Note: the PDK is modified. The flow below ran on IHP SG13G2 with a modified .lib file, in which the cells' delays, pin capacitances and power were randomly rescaled. The results are therefore not those of the original IHP SG13G2. The other PDK files (.lef, .gds, wire RC) are unchanged.

File: src/rtl/tt_vector_player.sv
// Vector replay engine for a Tiny Tapeout style pin interface: loads stimulus/expect
// vectors, resets the DUT, replays each vector for HOLD cycles and scores masked uo_out.
module tt_vector_player #(
  parameter int DEPTH      = 16,
  parameter int HOLD       = 4,
  parameter int RST_CYCLES = 8,
  parameter int CW         = 8,
  localparam int AW        = $clog2(DEPTH)
) (
  input  logic          clk,
  input  logic          rst,
  input  logic          wr_valid,
  output logic          wr_ready,
  input  logic [31:0]   wr_data,
  input  logic          clear,
  input  logic          start,
  output logic          busy,
  output logic          done,
  output logic          pass,
  output logic [CW-1:0] err_count,
  output logic [AW-1:0] first_fail,
  output logic [AW:0]   vec_count,
  output logic [7:0]    dut_ui_in,
  output logic [7:0]    dut_uio_in,
  input  logic [7:0]    dut_uo_out,
  output logic          dut_ena,
  output logic          dut_rst_n
);

  localparam int CMAX = (HOLD > RST_CYCLES) ? HOLD : RST_CYCLES;
  localparam int CNTW = $clog2(CMAX + 1);
  localparam logic [CNTW-1:0] HOLD_LAST = CNTW'(HOLD - 1);
  localparam logic [CNTW-1:0] RST_LAST  = CNTW'(RST_CYCLES - 1);
  localparam logic [AW:0]     DEPTH_V   = (AW+1)'(DEPTH);

  typedef enum logic [1:0] {S_IDLE, S_RESET, S_APPLY, S_DONE} state_t;

  state_t          state_q, state_d;
  logic [CNTW-1:0] cnt_q, cnt_d;
  logic [AW-1:0]   idx_q, idx_d;
  logic [AW-1:0]   idx_inc;
  logic [AW:0]     vec_count_q, vec_count_d;
  logic [31:0]     vec_q, vec_d;
  logic            cmp_vld_q, cmp_vld_d;
  logic            cmp_last_q, cmp_last_d;
  logic [7:0]      uo_cap_q, uo_cap_d;
  logic [7:0]      cmp_exp_q, cmp_exp_d;
  logic [7:0]      cmp_mask_q, cmp_mask_d;
  logic [AW-1:0]   cmp_idx_q, cmp_idx_d;
  logic [CW-1:0]   err_q, err_d;
  logic [AW-1:0]   first_fail_q, first_fail_d;
  logic            done_q, done_d;
  logic            pass_q, pass_d;
  logic            busy_q, busy_d;
  logic            wr_ready_q, wr_ready_d;
  logic            ena_q, ena_d;
  logic            rst_n_q, rst_n_d;
  logic            wr_en;
  logic            mismatch;
  logic            last_vec;

  logic [31:0] mem [DEPTH];

  always_ff @(posedge clk) begin
    if (wr_en) begin
      mem[vec_count_q[AW-1:0]] <= wr_data;
    end
  end

  assign idx_inc  = idx_q + 1'b1;
  assign last_vec = ({1'b0, idx_q} == (vec_count_q - 1'b1));
  // The compare runs one cycle behind the capture so it overlaps the next vector.
  assign mismatch = |((uo_cap_q ^ cmp_exp_q) & cmp_mask_q);

  always_comb begin
    state_d      = state_q;
    cnt_d        = cnt_q;
    idx_d        = idx_q;
    vec_count_d  = vec_count_q;
    vec_d        = vec_q;
    cmp_vld_d    = 1'b0;
    cmp_last_d   = cmp_last_q;
    uo_cap_d     = uo_cap_q;
    cmp_exp_d    = cmp_exp_q;
    cmp_mask_d   = cmp_mask_q;
    cmp_idx_d    = cmp_idx_q;
    err_d        = err_q;
    first_fail_d = first_fail_q;
    done_d       = done_q;
    pass_d       = pass_q;
    busy_d       = busy_q;
    ena_d        = ena_q;
    rst_n_d      = rst_n_q;
    wr_en        = 1'b0;

    if (cmp_vld_q && mismatch) begin
      if (err_q == '0) first_fail_d = cmp_idx_q;
      if (err_q != {CW{1'b1}}) err_d = err_q + 1'b1;
    end

    case (state_q)
      S_IDLE, S_DONE: begin
        if (clear) begin
          vec_count_d  = '0;
          err_d        = '0;
          first_fail_d = '0;
          done_d       = 1'b0;
          pass_d       = 1'b0;
          ena_d        = 1'b0;
          state_d      = S_IDLE;
        end else begin
          if (wr_valid && wr_ready_q) begin
            wr_en       = 1'b1;
            vec_count_d = vec_count_q + 1'b1;
          end
          if (start) begin
            err_d        = '0;
            first_fail_d = '0;
            done_d       = 1'b0;
            pass_d       = 1'b0;
            // An empty store finishes immediately without touching the DUT reset.
            if (vec_count_d == '0) begin
              state_d = S_DONE;
              done_d  = 1'b1;
              pass_d  = 1'b1;
            end else begin
              state_d    = S_RESET;
              busy_d     = 1'b1;
              cnt_d      = '0;
              rst_n_d    = 1'b0;
              ena_d      = 1'b1;
              vec_d      = '0;
              cmp_last_d = 1'b0;
            end
          end
        end
      end
      S_RESET: begin
        if (cnt_q == RST_LAST) begin
          state_d = S_APPLY;
          cnt_d   = '0;
          idx_d   = '0;
          vec_d   = mem[0];
          rst_n_d = 1'b1;
        end else begin
          cnt_d = cnt_q + 1'b1;
        end
      end
      S_APPLY: begin
        if (cmp_last_q) begin
          state_d    = S_DONE;
          cmp_last_d = 1'b0;
          busy_d     = 1'b0;
          done_d     = 1'b1;
          pass_d     = (err_d == '0);
        end else if (cnt_q == HOLD_LAST) begin
          cmp_vld_d  = 1'b1;
          uo_cap_d   = dut_uo_out;
          cmp_exp_d  = vec_q[15:8];
          cmp_mask_d = vec_q[7:0];
          cmp_idx_d  = idx_q;
          cnt_d      = '0;
          if (last_vec) begin
            cmp_last_d = 1'b1;
          end else begin
            idx_d = idx_inc;
            vec_d = mem[idx_inc];
          end
        end else begin
          cnt_d = cnt_q + 1'b1;
        end
      end
      default: state_d = S_IDLE;
    endcase

    wr_ready_d = ((state_d == S_IDLE) || (state_d == S_DONE)) && (vec_count_d < DEPTH_V);
  end

  always_ff @(posedge clk or posedge rst) begin
    if (rst) begin
      state_q      <= S_IDLE;
      cnt_q        <= '0;
      idx_q        <= '0;
      vec_count_q  <= '0;
      vec_q        <= '0;
      cmp_vld_q    <= 1'b0;
      cmp_last_q   <= 1'b0;
      uo_cap_q     <= '0;
      cmp_exp_q    <= '0;
      cmp_mask_q   <= '0;
      cmp_idx_q    <= '0;
      err_q        <= '0;
      first_fail_q <= '0;
      done_q       <= 1'b0;
      pass_q       <= 1'b0;
      busy_q       <= 1'b0;
      wr_ready_q   <= 1'b1;
      ena_q        <= 1'b0;
      rst_n_q      <= 1'b0;
    end else begin
      state_q      <= state_d;
      cnt_q        <= cnt_d;
      idx_q        <= idx_d;
      vec_count_q  <= vec_count_d;
      vec_q        <= vec_d;
      cmp_vld_q    <= cmp_vld_d;
      cmp_last_q   <= cmp_last_d;
      uo_cap_q     <= uo_cap_d;
      cmp_exp_q    <= cmp_exp_d;
      cmp_mask_q   <= cmp_mask_d;
      cmp_idx_q    <= cmp_idx_d;
      err_q        <= err_d;
      first_fail_q <= first_fail_d;
      done_q       <= done_d;
      pass_q       <= pass_d;
      busy_q       <= busy_d;
      wr_ready_q   <= wr_ready_d;
      ena_q        <= ena_d;
      rst_n_q      <= rst_n_d;
    end
  end

  assign wr_ready   = wr_ready_q;
  assign busy       = busy_q;
  assign done       = done_q;
  assign pass       = pass_q;
  assign err_count  = err_q;
  assign first_fail = first_fail_q;
  assign vec_count  = vec_count_q;
  assign dut_ui_in  = vec_q[31:24];
  assign dut_uio_in = vec_q[23:16];
  assign dut_ena    = ena_q;
  assign dut_rst_n  = rst_n_q;

endmodule
File: config.mk
export PLATFORM = ihp-sg13g2
export DESIGN_NAME = tt_vector_player
export DESIGN_NICKNAME = d
export VERILOG_FILES = /design/src/rtl/tt_vector_player.sv
export SDC_FILE = /design/constraint.sdc
export NUM_CORES = 1
export LEC_CHECK = 0
export ABC_CLOCK_PERIOD_IN_PS = 2800
export BUFFER_PORTS_ARGS = -buffer_cell sg13g2_buf_2
export CAP_MARGIN = 40
export CORE_ASPECT_RATIO = 0.7
export CORE_MARGIN = 20
export CORE_UTILIZATION = 38
export DETAILED_ROUTE_END_ITERATION = 7
export LIB_FILES = /design/modified/sg13g2_stdcell_typ_1p20V_25C.lib
export SLEW_MARGIN = 20
export SYNTH_ARGS = -nofsm -noshare
export SYNTH_HDL_FRONTEND = slang
export SYNTH_SLANG_ARGS = --single-unit
export TNS_END_PERCENT = 20
File: constraint.sdc
create_clock -name clk -period 2.8 [get_ports clk]
set_clock_uncertainty 0.1 [all_clocks]
set_input_delay 0.28 -clock clk [delete_from_list [all_inputs] [get_ports clk]]
set_output_delay 0.28 -clock clk [all_outputs]
set_load 0.1 [all_outputs]
File: ihp-sg13g2_excerpts/config.mk
# From ihp-sg13g2/config.mk (excerpt)
# The design's config.mk overrides what is set with ?=.
export DONT_USE_CELLS += \
sg13g2_lgcp_1 \
sg13g2_sighold \
sg13g2_slgcp_1 \
sg13g2_dfrbp_2
export IO_PLACER_V ?= Metal2
export IO_PLACER_H ?= Metal3
export CORE_MARGIN ?= 17.5
export PLACE_DENSITY ?= 0.65
export MIN_ROUTING_LAYER    ?= Metal2
export MAX_ROUTING_LAYER    ?= Metal5
File: ihp-sg13g2_excerpts/tech.lef
# From ihp-sg13g2/lef/sg13g2_tech.lef (excerpt)
LAYER Metal1
  TYPE ROUTING ;
  DIRECTION HORIZONTAL ;
  PITCH 0.42 ;
  WIDTH 0.16 ;
END Metal1
LAYER Metal2
  TYPE ROUTING ;
  DIRECTION VERTICAL ;
  PITCH 0.48 ;
  WIDTH 0.20 ;
END Metal2
LAYER Metal3
  TYPE ROUTING ;
  DIRECTION HORIZONTAL ;
  PITCH 0.42 ;
  WIDTH 0.20 ;
END Metal3
LAYER Metal4
  TYPE ROUTING ;
  DIRECTION VERTICAL ;
  PITCH 0.48 ;
  WIDTH 0.20 ;
END Metal4
LAYER Metal5
  TYPE ROUTING ;
  DIRECTION HORIZONTAL ;
  PITCH 0.42 ;
  WIDTH 0.20 ;
END Metal5
# From ihp-sg13g2/lef/sg13g2_stdcell.lef (excerpt)
SITE CoreSite
  CLASS CORE ;
  SIZE 0.48 BY 3.78 ;
END CoreSite
File: ihp-sg13g2_excerpts/setRC.tcl
# From ihp-sg13g2/setRC.tcl (excerpt)
# kohm/um and pF/um, for estimates until the routed wires are extracted.
set_layer_rc -layer Metal2 -resistance 2.53519E-03 -capacitance 1.69121E-04
set_layer_rc -layer Metal3 -resistance 1.54329E-03 -capacitance 1.82832E-04
set_layer_rc -layer Metal4 -resistance 6.31424E-04 -capacitance 1.66454E-04
set_layer_rc -layer Metal5 -resistance 6.84051E-04 -capacitance 8.57431E-05
set_wire_rc -signal -resistance 2.07259E-03 -capacitance 1.73072E-04
set_wire_rc -clock -resistance 2.48603E-03 -capacitance 1.44812E-04
File: ihp-sg13g2_excerpts/modified/cells.lib
/* modified .lib (not the original values) */
/* Excerpt of the modified library that the flow read. It holds, for a selection of cell families,
   the type with the most instances after synthesis of the first run. It also covers part of the
   worst setup path after layout of the first run. Delay tables are given for some arcs of that
   path, cut to the rows and columns near its slews and loads. Further tables are examples, with
   their first few index points only. Other cells, attributes and tables are omitted. */
/* /design/modified/sg13g2_stdcell_typ_1p20V_25C.lib (modified) */
library (sg13g2_stdcell_typ_1p20V_25C) {
  delay_model : table_lookup;
  capacitive_load_unit (1,pf);
  leakage_power_unit : "1pW";
  time_unit : "1ns";
  voltage_unit : "1V";
  input_threshold_pct_fall : 50;
  input_threshold_pct_rise : 50;
  nom_voltage : 1.2;
  output_threshold_pct_fall : 50;
  output_threshold_pct_rise : 50;
  slew_lower_threshold_pct_fall : 20;
  slew_lower_threshold_pct_rise : 20;
  slew_upper_threshold_pct_fall : 80;
  slew_upper_threshold_pct_rise : 80;
  power_lut_template (POWER_7x7ds1) {
    variable_1 : input_transition_time;
    variable_2 : total_output_net_capacitance;
  }
  lu_table_template (TIMING_DELAY_7x7ds1) {
    variable_1 : input_net_transition;
    variable_2 : total_output_net_capacitance;
  }
  power_lut_template (passive_POWER_7x1ds1) {
    variable_1 : input_transition_time;
  }
  cell (sg13g2_a21oi_1) {
    area : 9.072;
    cell_leakage_power : 155.689;
    pin (Y) {
      direction : "output";
      function : "!((A1*A2)+B1)";
      timing () {
        related_pin : "A2";
        timing_sense : negative_unate;
        timing_type : combinational;
        cell_fall (TIMING_DELAY_7x7ds1) {
          index_1 ("0.0966, 0.174, 0.3294");
          index_2 ("0.001, 0.0234, 0.039");
          values ( \
            "0.0427899, 0.103594, 0.141673", \
            "0.053959, 0.122675, 0.162287", \
            "0.0694937, 0.154142, 0.198355" \
          );
        }
      }
    }
    pin (A1) {
      direction : "input";
      capacitance : 0.00286322;
    }
    pin (A2) {
      direction : "input";
      capacitance : 0.00289702;
    }
    pin (B1) {
      direction : "input";
      capacitance : 0.00273438;
    }
  }
  cell (sg13g2_and2_1) {
    area : 9.072;
    cell_leakage_power : 173.389;
    pin (X) {
      direction : "output";
      function : "(A*B)";
      timing () {
        related_pin : "A";
        timing_sense : positive_unate;
        timing_type : combinational;
        cell_rise (TIMING_DELAY_7x7ds1) {
          index_1 ("0.0186, 0.0966, 0.174");
          index_2 ("0.001, 0.0234");
          values ( \
            "0.0556899, 0.113469", \
            "0.0827292, 0.141326", \
            "0.100473, 0.159764" \
          );
        }
      }
    }
    pin (A) {
      direction : "input";
      capacitance : 0.00272054;
    }
    pin (B) {
      direction : "input";
      capacitance : 0.00271365;
    }
  }
  cell (sg13g2_buf_1) {
    area : 7.2576;
    cell_leakage_power : 176.507;
    pin (X) {
      direction : "output";
      function : "A";
      timing () {
        related_pin : "A";
        timing_sense : positive_unate;
        timing_type : combinational;
        cell_rise (TIMING_DELAY_7x7ds1) {
          index_1 ("0.0966, 0.174");
          index_2 ("0.0234, 0.039, 0.0648");
          values ( \
            "0.13729, 0.177445, 0.243515", \
            "0.157117, 0.197196, 0.263377" \
          );
        }
        cell_fall (TIMING_DELAY_7x7ds1) {
          index_1 ("0.0186, 0.0966");
          index_2 ("0.0234, 0.039");
          values ( \
            "0.0992597, 0.131352", \
            "0.130765, 0.162918" \
          );
        }
      }
      internal_power () {
        related_pin : "A";
        rise_power (POWER_7x7ds1) {
          index_1 ("0.0186, 0.0966");
          index_2 ("0.001, 0.0234");
          values ( \
            "0.0034858, 0.0037359", \
            "0.00332026, 0.00352526" \
          );
        }
      }
    }
    pin (A) {
      direction : "input";
      capacitance : 0.00251236;
    }
  }
  cell (sg13g2_buf_2) {
    area : 9.072;
    pin (X) {
      direction : "output";
      function : "A";
      timing () {
        related_pin : "A";
        timing_sense : positive_unate;
        timing_type : combinational;
        cell_fall (TIMING_DELAY_7x7ds1) {
          index_1 ("0.0186, 0.0966, 0.174");
          index_2 ("0.001, 0.0468");
          values ( \
            "0.0561639, 0.112763", \
            "0.0895424, 0.147337", \
            "0.111487, 0.171034" \
          );
        }
      }
    }
    pin (A) {
      direction : "input";
      capacitance : 0.00290738;
    }
  }
  cell (sg13g2_dfrbpq_1) {
    area : 48.9888;
    cell_leakage_power : 495.201;
    pin (Q) {
      direction : "output";
      function : "IQ";
      timing () {
        related_pin : "CLK";
        timing_sense : non_unate;
        timing_type : rising_edge;
        cell_rise (TIMING_DELAY_7x7ds1) {
          index_1 ("0.0186, 0.0966");
          index_2 ("0.001, 0.0234, 0.039");
          values ( \
            "0.143807, 0.203832, 0.243682", \
            "0.178372, 0.238926, 0.278883" \
          );
        }
      }
    }
    pin (CLK) {
      direction : "input";
      capacitance : 0.00282507;
      internal_power () {
        rise_power (passive_POWER_7x1ds1) {
          index_1 ("0.0186, 0.0966, 0.174");
          values ( \
            "0.0102735, 0.00991427, 0.00993882" \
          );
        }
      }
    }
    pin (D) {
      direction : "input";
      capacitance : 0.00144801;
    }
    pin (RESET_B) {
      direction : "input";
      capacitance : 0.00518839;
    }
    ff (IQ,IQN) {
      clear : "RESET_B'";
      clocked_on : "CLK";
      next_state : "D";
    }
  }
  cell (sg13g2_dlygate4sd3_1) {
    area : 16.3296;
    pin (X) {
      direction : "output";
      function : "A";
      timing () {
        related_pin : "A";
        timing_sense : positive_unate;
        timing_type : combinational;
        cell_fall (TIMING_DELAY_7x7ds1) {
          index_1 ("0.0186, 0.0966");
          index_2 ("0.001, 0.0234");
          values ( \
            "0.330216, 0.402088", \
            "0.369909, 0.441759" \
          );
        }
      }
    }
    pin (A) {
      direction : "input";
      capacitance : 0.00166694;
    }
  }
  cell (sg13g2_inv_1) {
    area : 5.4432;
    cell_leakage_power : 91.9847;
    pin (Y) {
      direction : "output";
      function : "!(A)";
      timing () {
        related_pin : "A";
        timing_sense : negative_unate;
        timing_type : combinational;
        cell_rise (TIMING_DELAY_7x7ds1) {
          index_1 ("0.0186, 0.0966");
          index_2 ("0.001, 0.0234");
          values ( \
            "0.0160405, 0.0662196", \
            "0.0310701, 0.0993556" \
          );
        }
      }
    }
    pin (A) {
      direction : "input";
      capacitance : 0.00235131;
    }
  }
  cell (sg13g2_mux2_1) {
    area : 18.144;
    cell_leakage_power : 231.559;
    pin (X) {
      direction : "output";
      function : "(!S*A0)+(S*A1)";
      timing () {
        related_pin : "A0";
        timing_sense : positive_unate;
        timing_type : combinational;
        cell_rise (TIMING_DELAY_7x7ds1) {
          index_1 ("0.0186, 0.0966");
          index_2 ("0.001, 0.0234, 0.039");
          values ( \
            "0.0412141, 0.0780547, 0.101211", \
            "0.0597405, 0.0967547, 0.119962" \
          );
        }
      }
      internal_power () {
        related_pin : "S";
        rise_power (POWER_7x7ds1) {
          index_1 ("0.0186, 0.0966");
          index_2 ("0.001, 0.0234, 0.039");
          values ( \
            "0.00816909, 0.00851163, 0.00853638", \
            "0.00808689, 0.00841206, 0.00846462" \
          );
        }
      }
    }
    pin (A0) {
      direction : "input";
      capacitance : 0.00222444;
    }
    pin (A1) {
      direction : "input";
      capacitance : 0.00230769;
    }
    pin (S) {
      direction : "input";
      capacitance : 0.00404025;
    }
  }
  cell (sg13g2_nand2_1) {
    area : 7.2576;
    cell_leakage_power : 108.869;
    pin (Y) {
      direction : "output";
      function : "!(A*B)";
      timing () {
        related_pin : "A";
        timing_sense : negative_unate;
        timing_type : combinational;
        cell_rise (TIMING_DELAY_7x7ds1) {
          index_1 ("0.0186, 0.0966");
          index_2 ("0.001, 0.0234");
          values ( \
            "0.0129493, 0.0495104", \
            "0.0249122, 0.0738224" \
          );
        }
      }
    }
    pin (A) {
      direction : "input";
      capacitance : 0.00320338;
    }
    pin (B) {
      direction : "input";
      capacitance : 0.00330571;
    }
  }
  cell (sg13g2_nor2_1) {
    area : 7.2576;
    cell_leakage_power : 82.0943;
    pin (Y) {
      direction : "output";
      function : "!(A+B)";
    }
    pin (A) {
      direction : "input";
      capacitance : 0.00252376;
    }
    pin (B) {
      direction : "input";
      capacitance : 0.00242282;
    }
  }
  cell (sg13g2_nor4_2) {
    area : 21.7728;
    pin (Y) {
      direction : "output";
      function : "!(A+B+C+D)";
      timing () {
        related_pin : "A";
        timing_sense : negative_unate;
        timing_type : combinational;
        cell_rise (TIMING_DELAY_7x7ds1) {
          index_1 ("0.0186, 0.0966");
          index_2 ("0.001, 0.0468, 0.078");
          values ( \
            "0.107868, 0.374531, 0.553379", \
            "0.13256, 0.399756, 0.579247" \
          );
        }
      }
    }
    pin (A) {
      direction : "input";
      capacitance : 0.00477987;
    }
    pin (B) {
      direction : "input";
      capacitance : 0.00474524;
    }
    pin (C) {
      direction : "input";
      capacitance : 0.00470781;
    }
    pin (D) {
      direction : "input";
      capacitance : 0.0045932;
    }
  }
  cell (sg13g2_o21ai_1) {
    area : 9.072;
    cell_leakage_power : 101.312;
    pin (Y) {
      direction : "output";
      function : "!((A1+A2)*B1)";
      timing () {
        related_pin : "A1";
        timing_sense : negative_unate;
        timing_type : combinational;
        cell_rise (TIMING_DELAY_7x7ds1) {
          index_1 ("0.0186, 0.0966, 0.174");
          index_2 ("0.001, 0.0234");
          values ( \
            "0.0614942, 0.205737", \
            "0.0877204, 0.235549", \
            "0.104773, 0.261064" \
          );
        }
      }
    }
    pin (A1) {
      direction : "input";
      capacitance : 0.00323669;
    }
    pin (A2) {
      direction : "input";
      capacitance : 0.00320698;
    }
    pin (B1) {
      direction : "input";
      capacitance : 0.00308124;
    }
  }
  cell (sg13g2_or2_1) {
    area : 9.072;
    cell_leakage_power : 174.64;
    pin (X) {
      direction : "output";
      function : "(A+B)";
      timing () {
        related_pin : "A";
        timing_sense : positive_unate;
        timing_type : combinational;
        cell_rise (TIMING_DELAY_7x7ds1) {
          index_1 ("0.0186, 0.0966, 0.174");
          index_2 ("0.001, 0.0234");
          values ( \
            "0.0428387, 0.0929792", \
            "0.0710831, 0.121621", \
            "0.0892977, 0.140497" \
          );
        }
      }
    }
    pin (A) {
      direction : "input";
      capacitance : 0.00278969;
    }
    pin (B) {
      direction : "input";
      capacitance : 0.00259575;
    }
  }
  cell (sg13g2_tiehi) {
    area : 7.2576;
    cell_leakage_power : 74.9053;
    pin (L_HI) {
      direction : "output";
      function : "1";
    }
  }
  cell (sg13g2_xor2_1) {
    area : 14.5152;
    cell_leakage_power : 157.094;
    pin (X) {
      direction : "output";
      function : "(A^B)";
      timing () {
        related_pin : "A";
        timing_sense : non_unate;
        timing_type : combinational;
        cell_rise (TIMING_DELAY_7x7ds1) {
          index_1 ("0.0186, 0.0966");
          index_2 ("0.001, 0.0234");
          values ( \
            "0.0364102, 0.118214", \
            "0.0541506, 0.138736" \
          );
        }
      }
    }
    pin (A) {
      direction : "input";
      capacitance : 0.00545801;
    }
    pin (B) {
      direction : "input";
      capacitance : 0.00487883;
    }
  }
}
# results with the modified .lib
; The excerpt's cells in the synthesized netlist of the first run
[synth_cells_by_type]
columns = cell, count, total_area_um2
row1 = mux2_1, 629, 11412.6
row2 = dfrbpq_1, 607, 29736.2
row3 = buf_1, 137, 994.3
row4 = nand2_1, 72, 522.5
row5 = nor2_1, 67, 486.3
row6 = buf_2, 62, 562.5
row7 = o21ai_1, 44, 399.2
row8 = a21oi_1, 40, 362.9
row9 = and2_1, 33, 299.4
row10 = inv_1, 21, 114.3
row11 = xor2_1, 10, 145.2
row12 = or2_1, 6, 54.4
row13 = nor4_2, 2, 43.5
row14 = tiehi, 1, 7.3
row15 = other types (21), 319, 6752.3
row16 = total, 2050, 51892.7

; Worst setup path after layout of the first run, arc by arc
; With extracted wires. A load is pins plus wire; the timer also models wire resistance, so a delay can differ from the table's value at that load.
[layout_launch]
kind = input-to-reg
port_arrival_ns = 0.2800
[layout_arcs]
columns = cell, arc, edge_in_out, wire_delay_in_ns, input_slew_ns, load_cap_pF, arc_delay_ns, t_out_ns
row1 = dlygate4sd3_1, A->X, fall->fall, 0.0000, 0.0001, 0.0034, 0.3284, 0.6085
row2 = buf_2, A->X, fall->fall, 0.0000, 0.0350, 0.0312, 0.1000, 0.7085
row3 = buf_1, A->X, fall->fall, 0.0010, 0.0552, 0.0294, 0.1262, 0.8357
row4 = nor4_2, A->Y, fall->rise, 0.0003, 0.0893, 0.0312, 0.3066, 1.1425
row5 = a21oi_1, A2->Y, rise->fall, 0.0004, 0.3002, 0.0034, 0.0753, 1.2182
row6 = a221oi_1, A2->Y, fall->rise, 0.0000, 0.0438, 0.0537, 0.3502, 1.5684
row7 = buf_2, A->X, rise->rise, 0.0004, 0.4204, 0.0623, 0.2448, 1.8136
row8 = buf_1, A->X, rise->rise, 0.0044, 0.1254, 0.0319, 0.1661, 1.9841
row9 = nor2_1, B->Y, rise->fall, 0.0006, 0.1252, 0.0048, 0.0599, 2.0446
row10 = a21oi_1, B1->Y, fall->rise, 0.0000, 0.0395, 0.0040, 0.0411, 2.0858
[layout_capture]
t_arrival_ns = 2.0858
t_required_ns = 2.9018
slack_ns = 0.8160

# results with the modified .lib
==> metrics.md, run 1 <==
| Metric | Value |
|---|---|
| Cells after Synth | `2050` |
| GRT Total Usage | `7.59%` |
| Synth area leaders | `dfrbpq_1, mux2_1, mux4_1` |
| Die area | `0.168 mm^2` |
| DRC viols | `0` |
| Cell taking the most area after synthesis | `dfrbpq_1` |
| Failing checks | `max-fanout violations` |
| Critical Path Start | `clear` |
| Clock Latency Late Sink | `0.31 ns` |
| Cell count after placement | `2654` |
| Routed len/inst | `35.4 um` |
| TAP cells | `0` |
| Final #Nets | `2832` |
| Fin crit period | `1.98 ns` |
| FF-to-FF Start | `state_q[1]` |
| Largest net degree at the start of global routing | `17` |
| Share of cells above drive strength 1 | `7.63%` |
| Slew @ Worst Pin | `0.506 ns` |
| Main synth FF type | `dfrbpq_1` |
| Slew HR | `79.8%` |
| Hold Vio Cnt, Final | `0` |
| GRT overflow | `0` |
| Leakage | `6430 nW` |
| H-tree Lvls | `4` |
| Post-synth cell types | `35` |
| Largest stage delay on the critical path | `0.35 ns` |
| CP max FO | `8` |
| Chip width | `482 um` |
| First-pass GRT wire length | `149000 um` |
| FF-to-FF path depth | `10` |
| Xor/xnor share of the synthesized area | `0.308%` |
| Reg-to-reg setup timing slack | `0.90 ns` |
| TritonCTS clock tree | `built` |
| Critical path type | `in2reg` |
| Max Root-Sink Buffers | `3` |
| PostCTS Resize Cnt | `0` |
| Area after DPL | `0.0559 mm^2` |
| Synth Register Bits | `607` |
| Post-Layout Cell Count | `2790` |
| Status | `complete, but fails checks` |
| Compound-Gate Fraction of Synth Area | `2.82%` |
| Max-fanout violation count | `1` |
| Max VDD drop | `5.18 mV` |
| Pwr/cell area | `392 mW/mm^2` |
| I/O Buffers | `83` |
| IO Pins | `84` |
| Hold_sp | `wr_data[19]` |
| Required time of the critical path | `2.90 ns` |
| Antenna cell count | `0` |
| Clock Pin Slew Worst Setup and Hold Paths | `0.02 ns` |
| Vias in the first global route | `19100` |
| RSZ-0062 raised after global routing | `no` |
| Setup-failing EPs final | `0` |
| YS warnings | `1` |
| Synth top cells by count | `mux2_1, dfrbpq_1, buf_1, mux4_1, nand2_1` |
| Slowest cell on the critical path | `a221oi_1` |
| CTS Buf Count | `93` |
| Initial antenna violation count | `0` |
| Crit start category | `input pin` |
| Critical Path, Cell by Cell | `dlygate4sd3_1 > buf_2 > buf_1 > nor4_2 > a21oi_1 > a221oi_1 > buf_2 > buf_1 > nor2_1 > a21oi_1` |
| Type of the worst min-delay path | `in2reg` |
| Post-DP HPWL | `73200 um` |
| DP Worst Slack | `0.780 ns` |
| Endpoint class of the critical path | `flip-flop` |
| Cell with the most instances after synthesis | `mux2_1` |
| Routed Wire Length | `98800 um` |
| Root buf cell | `buf_16` |
| Core area | `0.135 mm^2` |
| Fin. max-slew vios | `0` |
| Finished Cell Area | `0.0609 mm^2` |
| Final Cycle Share | `70.9%` |
| Via count | `17100` |
| Initial core utilization | `38.4%` |
| Antenna-violating nets left | `0` |
| Area Overhead vs Synth | `17.4%` |
| Global placement routability congestion | `0.473` |
| Clk sinks | `607` |
| Fmax | `504 MHz` |
| Simple-gate share of the synthesized area | `4.58%` |
| Mean post-synth cell area | `25.3 um^2` |
| Vias per cell | `6.13` |
| Main combinational cell family by area after synthesis | `multiplexers` |
| Core Rows | `81` |
| Number of max-cap violations | `0` |
| Die height | `349 um` |
| Sequential area share after synthesis | `57.3%` |
| Synthesized cell area | `0.0519 mm^2` |
| Reg2reg end | `mem[13][29]` |
| Sum Neg Setup Slack | `0 ns` |
| DRT Pass-1 Iters | `4` |
| CP arrival | `2.09 ns` |
| Initial DRC count | `608` |
| Multiplexer share of the synthesized area | `30.0%` |
| Critical path endpoint | `vec_q[21]` |
| Post-layout util | `45.1%` |
| Yosys top cell area share | `57.3%` |
| Worst setup margin | `0.816 ns` |
[through the flow]
| stage | total power, mW | hold WS, ns |
|---|---|---|
| floorplan | 17.0 | 0.128 |
| global placement | 18.0 | 0.135 |
| detailed placement | 18.1 | 0.135 |
| CTS | 24.0 | 0.00138 |
| global route | 24.8 | 0.0113 |
| finish | 23.9 | 0.0442 |
[placed cells by master (no fill, tap or decap), types with 10 or more instances in the layout]
cell / netlist / routed
o21ai_1: 44 / 44
xor2_1: 10 / 10
a221oi_1: 26 / 26
mux4_1: 109 / 109
buf_2: 62 / 102
tiehi: 1 / 512
and2_1: 33 / 33
dfrbpq_1: 607 / 607
nor2_1: 67 / 67
nor3_1: 13 / 13
nand4_1: 14 / 14
nor2b_1: 12 / 12
nand3_1: 35 / 35
dlygate4sd3_1: 0 / 38
a22oi_1: 24 / 24
nand2_1: 72 / 72
mux2_1: 629 / 629
buf_16: 0 / 97
inv_1: 21 / 21
buf_1: 137 / 241
a21oi_1: 40 / 40
[power by group]
group / switching (mW) / internal, mW / total (mW)
Sequential: 0.538 / 12.7 / 13.3
Combinational: 2.50 / 2.31 / 4.81
Clock: 2.76 / 3.07 / 5.84
Total: 5.80 / 18.1 / 23.9
[area by class of cell]
class                           instances  area (um^2)
Fill cell                            7430        74200
Multi-Input combinational cell       1166        19600
Timing Repair Buffer                  384         3340
Sequential cell                       607        29700
Inverter                               23          136
Tie cell                              512         3720
Clock buffer                           98         4410
[routing by layer]
metal	vias to the layer above	global-route usage, %	wire, um
Metal1	8908	-	-
Metal4	0	0.0444	1150
Metal5	-	0	0
Metal3	181	13.8	48600
Metal2	8007	16.8	49000
[worst min path at each step]
stage                         to  slack (ns)  cells past startpoint
detailed placement    mem[7][23]        0.14                      1
finish               mem[14][19]        0.04                      2
CTS                  mem[14][19]       0.001                      2
global route         mem[14][19]        0.01                      2
global placement     mem[11][17]        0.13                      1
floorplan           cmp_idx_q[3]        0.13                      1
[sequential cells by signal, indices dropped and copies added (netlist names), 2 cells and up]
register / cells
cmp_exp_q: 8
cmp_idx_q: 4
cmp_mask_q: 8
cnt_q: 4
err_count: 8
first_fail: 4
idx_q: 4
mem: 512
state_q: 2
uo_cap_q: 8
vec_count: 5
vec_q: 32
[timing repair]
item / CTS / global route
setup endpoints to repair: 0 / 0
setup buffers: 0 / 0
endpoints found under the hold margin: 75 / 0
hold buffers: 38 / 0
[logic make-up after synthesis]
logic type | after synthesis
other | 1
and+or+nand+nor | 278
DFF | 607
buffers and inverters | 276
xor gates and xnor gates | 11
muxes | 738
AOI/OAI and AO/OA | 139
[critical path, delay by kind of cell]
family          cells  cell delay [ns]
buf+inv             5             0.97
compound gates      3             0.47
simple gates        2             0.37
(Power assumes the default switching activity.)
==> run 2, diff against run 1 <==
--- a/config.mk
+++ b/config.mk
@@ -5,7 +5,7 @@
 export SDC_FILE = /design/constraint.sdc
 export NUM_CORES = 1
 export LEC_CHECK = 0
-export ABC_CLOCK_PERIOD_IN_PS = 2800
+export ABC_CLOCK_PERIOD_IN_PS = 1700
 export BUFFER_PORTS_ARGS = -buffer_cell sg13g2_buf_2
 export CAP_MARGIN = 40
 export CORE_ASPECT_RATIO = 0.7
==> constraint.sdc (replaced) <==
create_clock -name clk -period 1.7 [get_ports clk]
set_clock_uncertainty 0.1 [all_clocks]
set_input_delay 0.17 -clock clk [delete_from_list [all_inputs] [get_ports clk]]
set_output_delay 0.17 -clock clk [all_outputs]
set_load 0.1 [all_outputs]
# results with the modified .lib
==> metrics.md, run 2 (synthesis results as in run 1) <==
| Metric | Value |
|---|---|
| Fin. max-slew vios | `0 (unchanged)` |
| Top layer in use | `Metal5` |
| Reg2reg end | `mem[8][15]` |
| Clk pwr share | `24.2% (-0.2 points)` |
| Leakage | `6370 nW (-0.81%)` |
| Root buf cell | `buf_16` |
| Clk sinks | `607 (unchanged)` |
| Final Cycle Share | `91.2%` |
| Switching share of power | `24.3% (about the same)` |
| Crit start category | `input pin` |
| TritonCTS clock tree | `built` |
| Antenna-violating nets left | `0 (unchanged)` |
| Initial DRC count | `670 (+10%)` |
| Vias in the first global route | `19300 (+1.1%)` |
| CP arrival | `1.66 ns (-0.43 ns)` |
| FF-to-FF Start | `vec_count[3]` |
| Global placement routability congestion | `0.467 (-1.2%)` |
| Sum Neg Setup Slack | `0 ns (unchanged)` |
| DRC viols | `0 (unchanged)` |
| GRT overflow | `0 (unchanged)` |
| Type of the worst min-delay path | `in2async` |
| Most frequent cells in the layout | `mux2_1, dfrbpq_1, tiehi` |
| Pwr/cell area | `640 mW/mm^2 (+63%)` |
| Max reg flops | `512 (unchanged)` |
| Initial core utilization | `38.4% (unchanged)` |
| Die area | `0.168 mm^2 (unchanged)` |
| Core Rows | `81 (unchanged)` |
| PostCTS Resize Cnt | `0 (unchanged)` |
| RSZ-0062 raised after global routing | `no` |
| Largest net degree at the start of global routing | `17 (unchanged)` |
| Endpoint class of the critical path | `flip-flop` |
| DRT Pass-1 Iters | `4 (unchanged)` |
| Area Overhead vs Synth | `19.0%` |
| Metal4 WL | `890 um (-23%)` |
| CTS Buf Count | `93 (unchanged)` |
| Switching power | `9.59 mW (+65%)` |
| Setup-failing EPs final | `0 (unchanged)` |
| First-pass GRT wire length | `151000 um (+1.2%)` |
| Hold Vio Cnt, Final | `0 (unchanged)` |
| IO Pins | `84 (unchanged)` |
| Wl on Metal2 | `49300 um (+0.56%)` |
| Number of max-cap violations | `0 (unchanged)` |
| Final #Nets | `2880 (+1.7%)` |
| GRT Total Usage | `7.71% (+0.11 points)` |
| Fin crit period | `1.55 ns` |
| Routed Wire Length | `101000 um (+1.8%)` |
| Fmax | `645 MHz` |
| Status | `complete, but fails checks` |
| Share of cells above drive strength 1 | `10.1% (+2.4 points)` |
| Routed wl Metal3 | `50400 um (+3.6%)` |
| Core area | `0.135 mm^2 (unchanged)` |
| Slew @ Worst Pin | `0.362 ns (-0.144 ns)` |
| I/O Buffers | `83 (unchanged)` |
| Required time of the critical path | `1.81 ns (-1.09 ns)` |
| Combinational share of power | `20.6% (+0.5 points)` |
| TAP cells | `0 (unchanged)` |
| Max-fanout violation count | `1 (unchanged)` |
| Worst Hold Slack | `0.122 ns (+0.0782 ns)` |
| Initial antenna violation count | `0 (unchanged)` |
| Post-DP HPWL | `74900 um (+2.3%)` |
| FF-to-FF path depth | `6 (-4)` |
| Vias per cell | `6.11 (-0.29%)` |
| Clock Latency Late Sink | `0.32 ns (about the same)` |
| Flop pwr share | `55.2% (-0.3 points)` |
| Max Root-Sink Buffers | `3 (unchanged)` |
| Routed len/inst | `35.4 um (about the same)` |
| Via count | `17300 (+1.4%)` |
| Die height | `349 um (unchanged)` |
| Chip width | `482 um (unchanged)` |
| Failing checks | `max-fanout violations` |
| Slew HR | `85.6% (+5.7 points)` |
| H-tree Lvls | `4 (unchanged)` |
| Int Power | `29.9 mW (+65%)` |
| Clock Pin Slew Worst Setup and Hold Paths | `0.02 ns (about the same)` |
| CP max FO | `7 (-1)` |
| Critical path type | `in2reg` |
| Reg-to-reg setup timing slack | `0.17 ns (-0.73 ns)` |
| Antenna cell count | `0 (unchanged)` |
| Setup Fix Bufs, Post-CTS | `0 (unchanged)` |
| Max VDD drop | `15.6 mV (+200%)` |
| Commonest non-fill, non-tap cell in the layout | `mux2_1` |
[run 2: how the worst max path moves through the flow]
stage | from | end
final | wr_valid | mem[3][5]
after global routing | vec_count[3] | mem[8][19]
after CTS | vec_count[3] | mem[8][15]
after detailed placement | vec_count[3] | mem[8][15]
after global placement | vec_count[3] | mem[8][15]
after floorplan | vec_count[0] | vec_q[22]
[run 2: layout make-up]
cell class | instances | area, um^2
clock buffers | 98 | 4410
tie cells | 512 | 3720
repair buffers | 432 | 4170
flip-flops and latches | 607 | 29700
fillers | 7468 | 73300
multi-input cells | 1166 | 19600
inverters | 23 | 138
[run 2: power by group through the flow]
stage	combinational [mW]	clock (mW)	sequential [mW]
floorplan	6.23	0	21.8
global placement	7.99	0	21.9
detailed placement	8.06	0	22.0
CTS	8.15	9.65	21.8
global route	8.75	10.2	22.0
finish	8.13	9.58	21.8
[run 2: what timing repair did]
item | 4_1_cts | 5_1_grt
hold endpoints to repair | 244 | 0
hold buffers | 44 | 0
endpoints found under the setup margin | 0 | 0
[run 2: critical path: stages]
cell and delay (ns):
dlygate4sd3_1 0.33, buf_2 0.07, nor2b_2 0.14, and2_1 0.11, and2_1 0.11, and3_1 0.17
nand2_1 0.27, buf_1 0.19, mux2_1 0.08
[run 2: layer usage]
| metal | GRT usage [%] | up-vias |
|---|---|---|
| Metal2 | 16.7 | 8189 |
| Metal4 | 0.0247 | 2 |
| Metal5 | 0 | - |
| Metal1 | - | 9001 |
| Metal3 | 14.3 | 148 |
[run 2: per-stage QoR]
step | cell area (um^2) | setup slack [ns] | utilization [%] | total power [mW] | cells
CTS | 61700 | 0.125 | 45.7 | 39.6 | 2838
global placement | 56600 | 0.186 | 41.9 | 29.9 | 2696
floorplan | 55600 | 0.0639 | - | 28.0 | 2561
finish | 61700 | 0.149 | 45.7 | 39.5 | 2838
detailed placement | 56600 | 0.165 | 41.9 | 30.0 | 2696
global route | 61700 | 0.0163 | 45.7 | 41.0 | 2838
==> run 3, diff against run 2 <==
--- a/config.mk
+++ b/config.mk
@@ -10,9 +10,10 @@
 export CAP_MARGIN = 40
 export CORE_ASPECT_RATIO = 0.7
 export CORE_MARGIN = 20
-export CORE_UTILIZATION = 38
+export CORE_UTILIZATION = 35
 export DETAILED_ROUTE_END_ITERATION = 7
 export LIB_FILES = /design/modified/sg13g2_stdcell_typ_1p20V_25C.lib
+export RECOVER_POWER = 100
 export SLEW_MARGIN = 20
 export SYNTH_ARGS = -nofsm -noshare
 export SYNTH_HDL_FRONTEND = slang
# results with the modified .lib
==> metrics.md, run 3 (synthesis results as in run 1) <==
| Metric | Value |
|---|---|
| Endpoint class of the critical path | `flip-flop` |
| Post-DP HPWL | `73800 um (-1.5%)` |
| PostCTS Resize Cnt | `0 (unchanged)` |
| Max-fanout violation count | `1 (unchanged)` |
| Core Rows | `84 (+3.7%)` |
| Failing checks | `max-fanout violations` |
| TritonCTS clock tree | `built` |
| DRC viols | `0 (unchanged)` |
| Via count | `17200 (-0.82%)` |
| Routed len/inst | `35.1 um (-0.87%)` |
| Commonest non-fill, non-tap cell in the layout | `mux2_1` |
| Initial DRC count | `678 (+1.2%)` |
| Number of max-cap violations | `0 (unchanged)` |
| Clk sinks | `607 (unchanged)` |
| GRT Total Usage | `7.02% (-0.68 points)` |
| Max VDD drop | `12.8 mV (-18%)` |
| Clock Pin Slew Worst Setup and Hold Paths | `0.02 ns (about the same)` |
| Largest net degree at the start of global routing | `17 (unchanged)` |
| Die height | `362 um (+3.7%)` |
| Hold Vio Cnt, Final | `0 (unchanged)` |
| Antenna cell count | `0 (unchanged)` |
| Status | `complete, but fails checks` |
| H-tree Lvls | `4 (unchanged)` |
| Vias in the first global route | `19300 (+0.41%)` |
| CTS Buf Count | `93 (unchanged)` |
| Setup-failing EPs final | `0 (unchanged)` |
| Share of cells above drive strength 1 | `7.31% (-2.8 points)` |
| CP max FO | `8 (+1)` |
| Final #Nets | `2872 (-0.28%)` |
| IO Pins | `84 (unchanged)` |
| Setup Fix Bufs, Post-CTS | `0 (unchanged)` |
| Required time of the critical path | `1.81 ns (about the same)` |
| Core area | `0.146 mm^2 (+8.1%)` |
| Vias per cell | `6.08 (-0.54%)` |
| Pwr/cell area | `642 mW/mm^2 (+0.33%)` |
| Routed Wire Length | `99400 um (-1.1%)` |
| TAP cells | `0 (unchanged)` |
| Initial antenna violation count | `0 (unchanged)` |
| Global placement routability congestion | `0.481 (+3.1%)` |
| RSZ-0062 raised after global routing | `no` |
| Initial core utilization | `35.5% (-2.9 points)` |
| Slew HR | `82.1% (-3.5 points)` |
| Crit start category | `flip-flop` |
| Most frequent cells in the layout | `mux2_1, dfrbpq_1, tiehi` |
| Worst Hold Slack | `0.141 ns (+0.0182 ns)` |
| Finished Cell Area | `0.0614 mm^2 (-0.48%)` |
| Clock Latency Late Sink | `0.32 ns (about the same)` |
| Fin. max-slew vios | `0 (unchanged)` |
| Critical path type | `reg2reg` |
| Sum Neg Setup Slack | `0 ns (unchanged)` |
| Slew @ Worst Pin | `0.449 ns (+0.0868 ns)` |
| Chip width | `500 um (+3.8%)` |
| Area Overhead vs Synth | `18.4%` |
| DRT Pass-1 Iters | `4 (unchanged)` |
| CP arrival | `1.69 ns (+0.03 ns)` |
| Max reg flops | `512 (unchanged)` |
| Type of the worst min-delay path | `reg2reg` |
| GRT overflow | `0 (unchanged)` |
| I/O Buffers | `83 (unchanged)` |
| Final Cycle Share | `93.0% (+1.8 points)` |
| Fin crit period | `1.58 ns (+0.0305 ns)` |
| Reg-to-reg setup timing slack | `0.12 ns (-0.05 ns)` |
| Antenna-violating nets left | `0 (unchanged)` |
| Area after DPL | `0.0566 mm^2 (about the same)` |
| First-pass GRT wire length | `149000 um (-0.97%)` |
| Fmax | `632 MHz (-1.9%)` |
| Leakage | `7270 nW (+14%)` |
| Die area | `0.181 mm^2 (+7.7%)` |
| Root buf cell | `buf_16` |
| Max Root-Sink Buffers | `3 (unchanged)` |
[run 3: metal layers]
layer | track usage (%) | routed length, um
Metal5 | 0 | 6
Metal3 | 13.4 | 51500
Metal4 | 0.0731 | 810
Metal2 | 14.7 | 47100
[run 3: worst max-delay path, cell delays in order (launching register included)]
cell	delay [ns]
dfrbpq_1	0.25
nor2_1	0.08
nor2_1	0.11
buf_1	0.18
and3_1	0.19
nand2_1	0.13
buf_4	0.15
buf_1	0.19
mux2_1	0.09
[run 3: power breakdown]
| part | total (mW) | internal, mW | switching [mW] |
|---|---|---|---|
| registers | 21.8 | 20.9 | 0.898 |
| logic | 8.00 | 3.86 | 4.14 |
| clock network | 9.61 | 5.06 | 4.54 |
| total | 39.5 | 29.9 | 9.58 |
[run 3: final timing paths]
check | startpoint | end | cells after the start
worst max register to register | state_q[1] | mem[3][26] | 8
min in group asynchronous | rst | cmp_mask_q[5] | 3
worst min register to register | mem[2][13] | mem[2][13] | 1
max in group asynchronous | rst | vec_q[19] | 5
worst max-delay path | state_q[1] | mem[3][26] | 8
worst min-delay path | mem[2][13] | mem[2][13] | 1
[run 3: what timing repair did]
action / 4_1_cts / 5_1_grt
hold buffers: 45 / 0
setup endpoints to repair: 0 / 0
hold endpoints to repair: 261 / 0
[run 3: through the flow]
stage | power [mW] | instances | setup slack, ns | util (%)
2_1_floorplan | 28.0 | 2561 | 0.0639 | -
3_3_place_gp | 29.8 | 2687 | 0.145 | 38.7
3_5_place_dp | 30.0 | 2687 | 0.138 | 38.7
4_1_cts | 39.6 | 2830 | 0.0966 | 42.3
5_1_grt | 40.8 | 2830 | 0.0214 | 42.1
6_report | 39.5 | 2830 | 0.119 | 42.1
[run 3: final cells by class]
type                            instances  area [um^2]
Timing Repair Buffer                  424         3880
Multi-Input combinational cell       1166        19600
Clock buffer                           98         4410
Sequential cell                       607        29700
Fill cell                            8310        84600
Tie cell                              512         3720
Inverter                               23          136
